[config.mk]
export PLATFORM = asap7
export DESIGN_NAME = uart_tx_engine
export DESIGN_NICKNAME = d
export VERILOG_FILES = /design/src/rtl/uart_tx_engine.sv
export SDC_FILE = /design/constraint.sdc
export NUM_CORES = 1
export LEC_CHECK = 0
export BUFFER_PORTS_ARGS = -buffer_cell BUFx2_ASAP7_75t_R
export CORE_MARGIN = 0.5
export CORE_UTILIZATION = 42
export CORNER = BC
export CTS_BUF_LIST = BUFx4_ASAP7_75t_R BUFx8_ASAP7_75t_R
export CTS_CLUSTER_SIZE = 28
export DETAILED_ROUTE_END_ITERATION = 10
export PLACE_DENSITY_LB_ADDON = 0.15
export RECOVER_POWER = 100
export SKIP_CTS_REPAIR_TIMING = 1
export SKIP_LAST_GASP = 1
export SLEW_MARGIN = 25
export SYNTH_ARGS = -nofsm -noshare
export SYNTH_HDL_FRONTEND = slang
export SYNTH_SLANG_ARGS = --single-unit
[constraint.sdc]
# times in ps, capacitances in fF
create_clock -name clk -period 270 [get_ports clk]
set_clock_uncertainty 5 [all_clocks]
set_input_delay 27 -clock clk [delete_from_list [all_inputs] [get_ports clk]]
set_output_delay 27 -clock clk [all_outputs]
set_load 2 [all_outputs]
[src/rtl/uart_tx_engine.sv]
// UART transmit engine: one-entry holding register feeding a start/data/
// parity/stop frame shifter, with gapless back-to-back frames.
module uart_tx_engine #(
    parameter int DATA_BITS    = 8,
    parameter int CLKS_PER_BIT = 16,
    parameter int PARITY_MODE  = 1,
    parameter int STOP_BITS    = 1
) (
    input  logic                 clk,
    input  logic                 reset_n,
    input  logic [DATA_BITS-1:0] tx_data,
    input  logic                 tx_valid,
    output logic                 tx_ready,
    output logic                 tx,
    output logic                 tx_busy,
    output logic                 tx_done
);

    localparam int BW = $clog2(CLKS_PER_BIT);
    localparam int IW = $clog2(DATA_BITS);
    localparam logic [BW-1:0] BAUD_LAST = BW'(CLKS_PER_BIT - 1);
    localparam logic [IW-1:0] IDX_LAST  = IW'(DATA_BITS - 1);
    localparam logic          STOP_LAST = (STOP_BITS == 2);

    typedef enum logic [2:0] {
        IDLE,
        START,
        DATA,
        PARITY,
        STOP
    } state_t;

    state_t                state_q, state_d;
    logic [DATA_BITS-1:0]  hold_q, hold_d;
    logic                  hold_full_q, hold_full_d;
    logic [DATA_BITS-1:0]  shift_q, shift_d;
    logic                  par_q, par_d;
    logic [BW-1:0]         baud_q, baud_d;
    logic [IW-1:0]         idx_q, idx_d;
    logic                  stop_q, stop_d;
    logic                  tx_q, tx_d;

    logic bit_end;
    logic accept;
    logic load;

    assign bit_end  = (baud_q == BAUD_LAST);
    assign accept   = tx_valid && !hold_full_q;
    assign tx_ready = !hold_full_q;
    assign tx       = tx_q;
    assign tx_busy  = (state_q != IDLE);
    assign tx_done  = (state_q == STOP) && bit_end && (stop_q == STOP_LAST);

    always_comb begin
        state_d     = state_q;
        hold_d      = hold_q;
        hold_full_d = hold_full_q;
        shift_d     = shift_q;
        par_d       = par_q;
        baud_d      = baud_q;
        idx_d       = idx_q;
        stop_d      = stop_q;
        tx_d        = tx_q;
        load        = 1'b0;

        if (state_q != IDLE) begin
            baud_d = bit_end ? '0 : baud_q + BW'(1);
        end

        unique case (state_q)
            IDLE: begin
                load = hold_full_q;
            end
            START: begin
                if (bit_end) begin
                    state_d = DATA;
                    idx_d   = '0;
                    tx_d    = shift_q[0];
                end
            end
            DATA: begin
                if (bit_end) begin
                    if (idx_q == IDX_LAST) begin
                        if (PARITY_MODE != 0) begin
                            state_d = PARITY;
                            tx_d    = par_q;
                        end else begin
                            state_d = STOP;
                            stop_d  = 1'b0;
                            tx_d    = 1'b1;
                        end
                    end else begin
                        idx_d   = idx_q + IW'(1);
                        shift_d = shift_q >> 1;
                        tx_d    = shift_q[1];
                    end
                end
            end
            PARITY: begin
                if (bit_end) begin
                    state_d = STOP;
                    stop_d  = 1'b0;
                    tx_d    = 1'b1;
                end
            end
            STOP: begin
                if (bit_end) begin
                    if (stop_q == STOP_LAST) begin
                        if (hold_full_q) begin
                            load = 1'b1;
                        end else begin
                            state_d = IDLE;
                            tx_d    = 1'b1;
                        end
                    end else begin
                        stop_d = 1'b1;
                    end
                end
            end
            default: begin
                state_d = IDLE;
            end
        endcase

        // Loading empties holding; a new word can only land once it is empty.
        if (load) begin
            state_d     = START;
            shift_d     = hold_q;
            par_d       = (PARITY_MODE == 1) ? ~^hold_q : ^hold_q;
            hold_full_d = 1'b0;
            baud_d      = '0;
            tx_d        = 1'b0;
        end
        if (accept) begin
            hold_d      = tx_data;
            hold_full_d = 1'b1;
        end
    end

    always_ff @(posedge clk or negedge reset_n) begin
        if (!reset_n) begin
            state_q     <= IDLE;
            hold_q      <= '0;
            hold_full_q <= 1'b0;
            shift_q     <= '0;
            par_q       <= 1'b0;
            baud_q      <= '0;
            idx_q       <= '0;
            stop_q      <= 1'b0;
            tx_q        <= 1'b1;
        end else begin
            state_q     <= state_d;
            hold_q      <= hold_d;
            hold_full_q <= hold_full_d;
            shift_q     <= shift_d;
            par_q       <= par_d;
            baud_q      <= baud_d;
            idx_q       <= idx_d;
            stop_q      <= stop_d;
            tx_q        <= tx_d;
        end
    end

endmodule

[Yosys cells after proc, flatten, opt, wreduce, memory -nomap -nowiden]
Cells that the tools add are included.
Operators by class
  $add $sub $neg: 2
  mux-type cells: 39
  bitwise gates (word level): 1
  eq/ne operators: 20
  reductions and logical operators: 19
Operators by type and width (number)
  $mux 3: 11
  $mux 8: 4
  $ne 3x3->1 const B: 7
  $mux 1: 16
  $pmux 3 s5: 1
  $ne 2x2->1 const B: 7
  $mux 4: 3
  $reduce_bool 2->1: 6
  $reduce_and 8->1: 1
  $reduce_xnor 8->1: 1
  $reduce_and 7->1: 1
  $eq 3x2->1 const B: 2
  $eq 3x3->1 const B: 2
  $pmux 3 s2: 1
  $reduce_and 3->1: 2
  $reduce_bool 5->1: 1
  $add 4x1->4 const B: 1
  $eq 4x4->1 const B: 1
  $pmux 1 s2: 2
  $pmux 1 s4: 1
  $reduce_and 4->1: 1
  $add 3x1->3 const B: 1
  $eq 3x1->1 const B: 1
  $logic_and 1x1->1: 3
  other kinds (4): 4
Word-level totals
  logic and storage cells: 90
  output and inout bits: 4
  register bits: 30
  input port bits: 11

[Depth between registers and ports, before layout]
Gate-level depths: netlist (run 1).
  depth in word-level cells: 6
  depth in mapped cells: 7
  depth with buffers taken out: 5

[Worst setup path before layout (run 1)]
OpenSTA, ideal clock, no wires.
  path type: register to register
  start point: register baud_q[2]
  end point: register baud_q[3]
  period minus slack after synthesis: 206.5 ps
  data arrival time: 186.8 ps
  path slack: 63.5 ps
  required time: 250.3 ps
  stages on the path, launching flop included: 7
  library setup time: 14.7 ps
  path buffers: 1
  path through: DFFASRHQNx1 -> OR4x1 -> BUFx3 -> AOI211x1 -> OR2x2 -> OAI21x1 -> OA21x2
On the way
  cells in the longest elaborated chain, start to end: 4
  elaborated cells between the ends (all ways): 8
  those cells by class: 1 x add/sub; 1 x eq/ne; 5 x mux; 1 x reduce/logical
Ends and longest elaborated chain
  start, declared: RTL line 38  | logic [BW-1:0] baud_q, baud_d;
  start signal, assigned: RTL line 157  | baud_q <= baud_d;
  $add 4x1->4 or $eq 4x4->1 (tied branches): RTL line 67, 47
  $mux 4 or $mux 1 (tied branches): RTL line 67, 107
  $mux 4 or $pmux 1 s2 (tied branches): RTL line 66, 70
  $mux 4 or $reduce_bool 2->1 (tied branches)
Several ways; a longest one is shown, not always the timed one. The select of a mux whose other input is x is not followed.
A chain may end at the register's enable or synchronous reset.

[Final worst setup path (run 1)]
  start point: register baud_q[2]
  end point: register shift_q[0]
On the way
  cells in the longest elaborated chain, start to end: 5
  elaborated cells between the ends (all ways): 8
  those cells by class: 2 x eq/ne; 3 x mux; 3 x reduce/logical
Ends and longest elaborated chain
  $eq 4x4->1 *: RTL line 47  | assign bit_end = (baud_q == BAUD_LAST);
  $mux 1: RTL line 107  | if (bit_end) begin
  $pmux 1 s2: RTL line 70  | unique case (state_q)
  $ne 2x2->1 (no line) or $reduce_bool 2->1 (tied branches)
  $reduce_and 3->1 (no line)
  end signal, assigned: RTL line 155  | shift_q <= shift_d;
  end, declared: RTL line 36  | logic [DATA_BITS-1:0] shift_q, shift_d;
Mark *: on every way between the ends. The rest lies on a longest branch, timed or not.

==> metrics.txt, run 1 <==
status finished, final reports clean; Filler cells 315; crit path kind flip-flop to flip-flop; Tcrit/Tclk final 88.17%; clk root buf BUFx4; max-cap violations 0; mean routed wirelength per cell 1.431 µm; Die Wd 8.645 µm; share of the synthesized area in the top cell type 44.77%; maximum VDD drop 4.018 mV; post-synth cell types 32; Routed WL 395 µm; M2 WL 150 µm; proportion of layout cells with a drive suffix above 1 40.00%; Fin. Hold Viols 0; setup TNS 0 ps; Worst Hold Launch tx_data[4]; top-count cell post-synth DFFASRHQNx1; Syn. warnings 1; Data arrival, critical path 258 ps; first-pass GRT wire length 678 µm; DR WL M4 25 µm; CTS tree built; cell row count 28; number of buffers created by CTS 5; Starting DRT DRC Count 18; total power 0.9695 mW; DR pass1 iterations 4; ys flop type DFFASRHQNx1; Final Max Slew Viols 0; reg2reg setup slack 32 ps; actual slew at the worst max-slew pin 110.2 ps; global route overflow 0; number of diodes 0; Sink Count 29; Final nets 230; Mapped Area 24.55 µm²; gr usage total 7.018%; largest net degree at the start of global routing 30; leak pwr 14.22 nW; vias in the first global route 1526; maximum clock path buffer count 2; slew margin rel. 65.58%; area leader, netlist DFFASRHQNx1; DRC viols 0; Core Region 57.15 µm²; r2r startpoint baud_q[2]; Post-Synthesis Cells 164; Worst Hold End hold_q[4]; hold path cells 3; Syn Area/Cell 0.1497 µm²; Synth area leaders DFFASRHQNx1 (45%), OA21x2 (7.5%), NAND2x1 (6.1%); CP required 290 ps; die area 74.74 µm²; post-route ant nets 0; Fmax 4.201 GHz; Async S/R FF share, synth 100.0%; # IOs 15; most frequent cells after synthesis DFFASRHQNx1 (29), OA21x2 (18), INVx1 (17), NAND2x1 (17), XNOR2x2 (9); Final Critical Period 238.1 ps; worst r2r path cells 5; power density over the cells 33260 nW/µm²; RSZ-0062 raised after global routing false; Reg clk slew, reported paths 15 ps; via count 1646; port bufs 14; CP endpoint kind flip-flop; Hold Crit Class input port to flip-flop; Detailed Place HPWL 292.9 µm; fraction of the yosys area taken by sequential cells 44.77%; vias per inst 5.964; area growth from synthesis to layout 18.70%; initial core utilization 42.96%; die height 8.645 µm; Top Layer Used M5; CTS H-tree depth 2; CP max FO 13; Final GP Congestion 0.5356; Yosys reg bits 29; startpoint types flip-flop; M3 WL 209 µm; Final setup viols 0; reg2reg end shift_q[0]; worst-skew pair later-pin latency 40 ps
[power breakdown]
group	total [mW]	switching (mW)	leakage, nW	internal, mW
combinational	0.502	0.200	10.3	0.302
sequential	0.357	0.0902	3.39	0.267
clock	0.111	0.0557	0.522	0.0552
total	0.969	0.346	14.2	0.624
[metal layers]
metal,track usage [%],up-vias
M3,14.31,77
M5,2.396,0
M2,15.00,920
M7,0,-
M4,2.512,16
M6,0,0
M1,-,633
[layout by cell type, fill, tap and decap left out, types with 4 or more instances in the layout]
cell,count
DFFASRHQNx1,29
TIEHIx1,29
BUFx2,27
NAND2x1,18
OA21x2,18
INVx1,17
XNOR2x2,9
AND2x2,7
OAI21x1,7
AO21x1,6
BUFx4,6
AND3x1,5
OA211x2,5
AO21x2,5
OR3x1,4
NOR2x1,4
[worst max-delay path, cell delays in order (launching register included)]
cell and delay, ps:
DFFASRHQNx1 57, OR4x1 33, OR5x1 64, OR3x4 42, OA21x2 15, OAI21x1 6
[cell families (layout without fill, tap and decap cells)]
kind of cell	after synthesis	in the layout	synth area share (%)
other cells	1	29	0.1781
simple gates	49	49	19.30
buf+inv	26	54	7.363
xor+xnor	9	9	5.879
flops	29	29	44.77
compound gates	50	50	22.51
[metrics by stage]
step           util [%]  worst slack [ps]  cell area, µm²  cells  hold WS [ps]
2_1_floorplan         -             63.46           25.78    192        -3.792
3_3_place_gp      48.65             47.76           27.80    258         32.97
3_5_place_dp      48.65             45.91           27.80    258         33.26
4_1_cts           49.92             39.03           28.53    266        -5.404
5_1_grt           50.99             25.88           29.15    276         5.742
6_report          50.99             31.95           29.15    276         6.798
[how the worst max path moves through the flow]
stage                          from  depth (start not counted)  slack [ps]    endpoint
after floorplan           baud_q[2]                          6          63   baud_q[3]
after global placement    baud_q[2]                          5          48  shift_q[0]
after detailed placement  baud_q[0]                          5          46  shift_q[0]
after CTS                 baud_q[0]                          5          39     tx_done
after global routing      baud_q[0]                          5          26  shift_q[0]
final                     baud_q[2]                          5          32  shift_q[0]
[cell type report]
cell class	count	area (µm²)	area share, %
tie cells	29	1.268	4.352
well taps	56	1.633	5.603
flip-flops and latches	29	10.99	37.72
clock buffers	6	0.6124	2.101
clock inverters	2	0.1166	0.4002
inverters	18	0.8311	2.851
repair buffers	28	2.056	7.054
multi-input cells	108	11.63	39.92
[state kept, by name (all words and copies together) (netlist names)]
signal / flops
par_q: 1
hold_q: 8
hold_full_q: 1
idx_q: 3
baud_q: 4
shift_q: 8
state_q: 3
tx: 1
Power figures use the tool's default switching activity.
==> run 2: changes to the inputs <==
--- a/config.mk
+++ b/config.mk
@@ -6,7 +6,9 @@
 export NUM_CORES = 1
 export LEC_CHECK = 0
 export BUFFER_PORTS_ARGS = -buffer_cell BUFx2_ASAP7_75t_R
-export CORE_MARGIN = 0.5
+export CELL_PAD_IN_SITES_DETAIL_PLACEMENT = 0
+export CELL_PAD_IN_SITES_GLOBAL_PLACEMENT = 1
+export CORE_MARGIN = 0.75
 export CORE_UTILIZATION = 42
 export CORNER = BC
 export CTS_BUF_LIST = BUFx4_ASAP7_75t_R BUFx8_ASAP7_75t_R
==> metrics.txt, run 2 (synthesis results as in run 1) <==
M2 WL 160 µm; area growth from synthesis to layout 18.35%; actual slew at the worst max-slew pin 107.2 ps; CP required 291 ps; Cell Chain, Critical Path NOR3x1 > OR5x1 > OR3x4 > OA21x2 > OAI21x1; status finished, final reports clean; Starting DRT DRC Count 30; CP max FO 13; Setup WS pre-CTS 46.33 ps; Reg clk slew, reported paths 14 ps; DR WL M4 20 µm; power density over the cells 33300 nW/µm²; Final WS setup 32.11 ps; number of buffers created by CTS 5; Hold Crit Class input port to flip-flop; global route overflow 0; maximum VDD drop 4.962 mV; CP endpoint kind flip-flop; Crit-path slowest cell OR5x1; clk root buf BUFx4; slew margin rel. 66.50%; Die Wd 9.145 µm; Core Region 57.56 µm²; initial core utilization 42.65%; gr usage total 6.290%; cell row count 28; Final Util 50.48%; Tcrit/Tclk final 88.11%; Critical Path Max Stage Delay 66 ps; Regs by FF count hold_q: 8 flops, shift_q: 8 flops, baud_q: 4 flops; setup TNS 0 ps; vias per inst 5.887; most frequent cells in the layout DFFASRHQNx1 (29), TIEHIx1 (29), BUFx2 (27); die area 83.63 µm²; post-route ant nets 0; Sink Count 29; Final Max Slew Viols 0; number of diodes 0; via count 1619; Fmax 4.204 GHz; largest net degree at the start of global routing 30; post-placement cell area 27.72 µm²; # IOs 15; CTS H-tree depth 2; Routed WL 412 µm; leak pwr 14.09 nW; max-cap violations 0; Detailed Place HPWL 298 µm; DRC viols 0; RSZ-0062 raised after global routing false; Final Critical Period 237.9 ps; startpoint types flip-flop; DR pass1 iterations 4; die height 9.145 µm; mean routed wirelength per cell 1.498 µm; vias in the first global route 1498; M3 WL 219 µm; worst-skew pair later-pin latency 40 ps; CTS tree built; crit path kind flip-flop to flip-flop; Final nets 229; fin area 29.06 µm²; maximum clock path buffer count 2; proportion of layout cells with a drive suffix above 1 39.73%; total power 0.9676 mW; Final setup viols 0; first-pass GRT wire length 669 µm; Data arrival, critical path 259 ps; Final GP Congestion 0.5294; port bufs 14; Fin. Hold Viols 0
==> run 2: final timing paths <==
check | startpoint | end | slack [ps] | cells after the start
min reg2reg | shift_q[6] | shift_q[6] | 33 | 1
max in group asynchronous | reset_n | tx | 212 | 2
max | idx_q[0] | shift_q[0] | 32 | 5
max reg2reg | idx_q[0] | shift_q[0] | 32 | 5
min in group asynchronous | reset_n | state_q[2] | 7 | 2
min | tx_data[0] | hold_q[0] | 7 | 3
==> run 2: worst max-delay path, delay by kind of cell, from the launching register on <==
kind	cells	cell delay, ps
DFF	1	63
and+or+nand+nor	3	133
AOI/OAI and AO/OA	2	20
==> run 2: final cells by class <==
class	count	area (µm²)
Sequential cell	29	10.99
Inverter	18	0.8311
Clock inverter	2	0.1166
Timing Repair Buffer	27	1.968
Tie cell	29	1.268
Fill cell	321	28.50
Multi-Input combinational cell	108	11.63
Tap cell	56	1.633
Clock buffer	6	0.6124
==> run 2: metrics by stage <==
step | hold WS, ps | cells
after floorplan | -3.792 | 192
after global placement | 32.84 | 257
after detailed placement | 33.11 | 257
after CTS | -5.205 | 265
after global routing | 5.126 | 275
final | 7.322 | 275
==> run 2: where the power goes <==
group	internal [mW]	total [mW]	switching, mW
combinational	0.300	0.495	0.195
clock	0.0552	0.111	0.0562
sequential	0.267	0.361	0.0941
total	0.622	0.968	0.346
==> run 2: layer usage <==
metal	track usage (%)	share of wire, %
M7	0	0
M6	0	0
M5	2.312	2.7
M4	2.349	4.9
M3	12.92	53
M2	13.01	39
==> run 3: changes to the inputs <==
==> constraint.sdc (replaced) <==
# times in ps, capacitances in fF
create_clock -name clk -period 255 [get_ports clk]
set_clock_uncertainty 5 [all_clocks]
set_input_delay 25.5 -clock clk [delete_from_list [all_inputs] [get_ports clk]]
set_output_delay 25.5 -clock clk [all_outputs]
set_load 2 [all_outputs]
==> metrics.txt, run 3 (synthesis results as in run 1) <==
Cell Chain, Critical Path NOR3x1 > OR5x1 > OR3x4 > OA21x2 > OAI21x1; first-pass GRT wire length 684 µm; CTS tree built; Die Wd 9.145 µm; routing usage on M4 1.918%; CP max FO 13; number of diodes 0; Routed WL 413 µm; Final GP Congestion 0.5191; maximum VDD drop 5.049 mV; total power 1.035 mW; vias per inst 5.802; number of buffers created by CTS 5; Fmax 4.272 GHz; DR pass1 iterations 3; vias in the first global route 1493; Sink Count 29; actual slew at the worst max-slew pin 106.2 ps; RSZ-0062 raised after global routing false; Core Region 57.56 µm²; # IOs 15; setup TNS 0 ps; DR WL M4 24 µm; M2 WL 158 µm; global route overflow 0; Filler cells 310; crit path kind flip-flop to flip-flop; Final Critical Period 234.1 ps; leak pwr 14.33 nW; clk root buf BUFx4; CP required 276 ps; die height 9.145 µm; maximum clock path buffer count 2; Final nets 232; Final setup viols 0; Regs by FF count hold_q: 8 flops, shift_q: 8 flops, baud_q: 4 flops; Fin. Hold Viols 0; Most Crowded Layer GR M2; mean routed wirelength per cell 1.486 µm; Tcrit/Tclk final 91.80%; status finished, final reports clean; Crit-path slowest cell OR5x1; worst-skew pair later-pin latency 40 ps; proportion of layout cells with a drive suffix above 1 40.54%; Starting DRT DRC Count 27; Seq. cell area 10.99 µm²; largest net degree at the start of global routing 30; Critical Path Max Stage Delay 66 ps; CP endpoint kind flip-flop; area growth from synthesis to layout 19.36%; DRC viols 0; Multi-input gate area 11.63 µm²; post-route ant nets 0; CTS H-tree depth 2; M3 WL 219 µm; power density over the cells 35330 nW/µm²; Reg clk slew, reported paths 14 ps; Hold Crit Class input port to flip-flop; die area 83.63 µm²; M2 usage 13.61%; gr usage total 6.339%; port bufs 14; global routing usage on M3 13.03%; initial core utilization 42.65%; Data arrival, critical path 255 ps; Detailed Place HPWL 304.5 µm; most frequent cells in the layout DFFASRHQNx1 (29), TIEHIx1 (29), BUFx2 (28); Final Max Slew Viols 0; via count 1613; cell row count 28; max-cap violations 0; startpoint types flip-flop; slew margin rel. 66.82%
[run 3: layout make-up]
cell class | count | share of cell area, %
inverter | 18 | 2.836
clock buffer | 6 | 2.090
clock inverter | 2 | 0.3980
tie | 29 | 4.328
timing repair buffer | 30 | 7.562
multi-input combinational | 108 | 39.70
tap | 56 | 5.572
sequential | 29 | 37.51
[run 3: metrics by stage]
stage / area, µm² / setup slack, ps / std cells / hold WS, ps / util, %
after detailed placement: 27.98 / 33.99 / 260 / 33.31 / 48.61
after CTS: 28.71 / 29.13 / 268 / -7.059 / 49.87
after global routing: 29.31 / 15.11 / 278 / 3.191 / 50.91
final: 29.31 / 20.91 / 278 / 5.307 / 50.91
after global placement: 27.98 / 36.11 / 260 / 32.89 / 48.61
after floorplan: 25.78 / 48.46 / 192 / -5.292 / -
[run 3: critical path, delay by kind of cell (launching register included)]
| kind | cells | cell delay [ps] |
|---|---|---|
| compound gates | 2 | 20 |
| flops | 1 | 58 |
| simple gates | 3 | 134 |
[run 3: layer usage]
metal / vias to the layer above / part of all wire (%)
M1: 637 / -
M2: 902 / 38
M3: 63 / 53
M4: 11 / 5.8
M5: 0 / 2.4
M6: 0 / 0
M7: - / 0
[run 3: power by group]
part	switching [mW]	internal [mW]	leakage (nW)	total (mW)
clock	0.0600	0.0585	0.522	0.118
sequential	0.0874	0.282	3.39	0.370
combinational	0.221	0.326	10.4	0.547
total	0.369	0.667	14.3	1.04
[run 3: final timing paths]
kind / start / endpoint / slack (ps) / depth (start not counted)
max in group asynchronous: reset_n / tx / 199 / 2
min in group asynchronous: reset_n / state_q[1] / 6 / 2
min: tx_data[7] / hold_q[7] / 5 / 3
max reg2reg: idx_q[1] / shift_q[0] / 21 / 5
min reg2reg: shift_q[6] / shift_q[6] / 33 / 1
max: idx_q[1] / shift_q[0] / 21 / 5
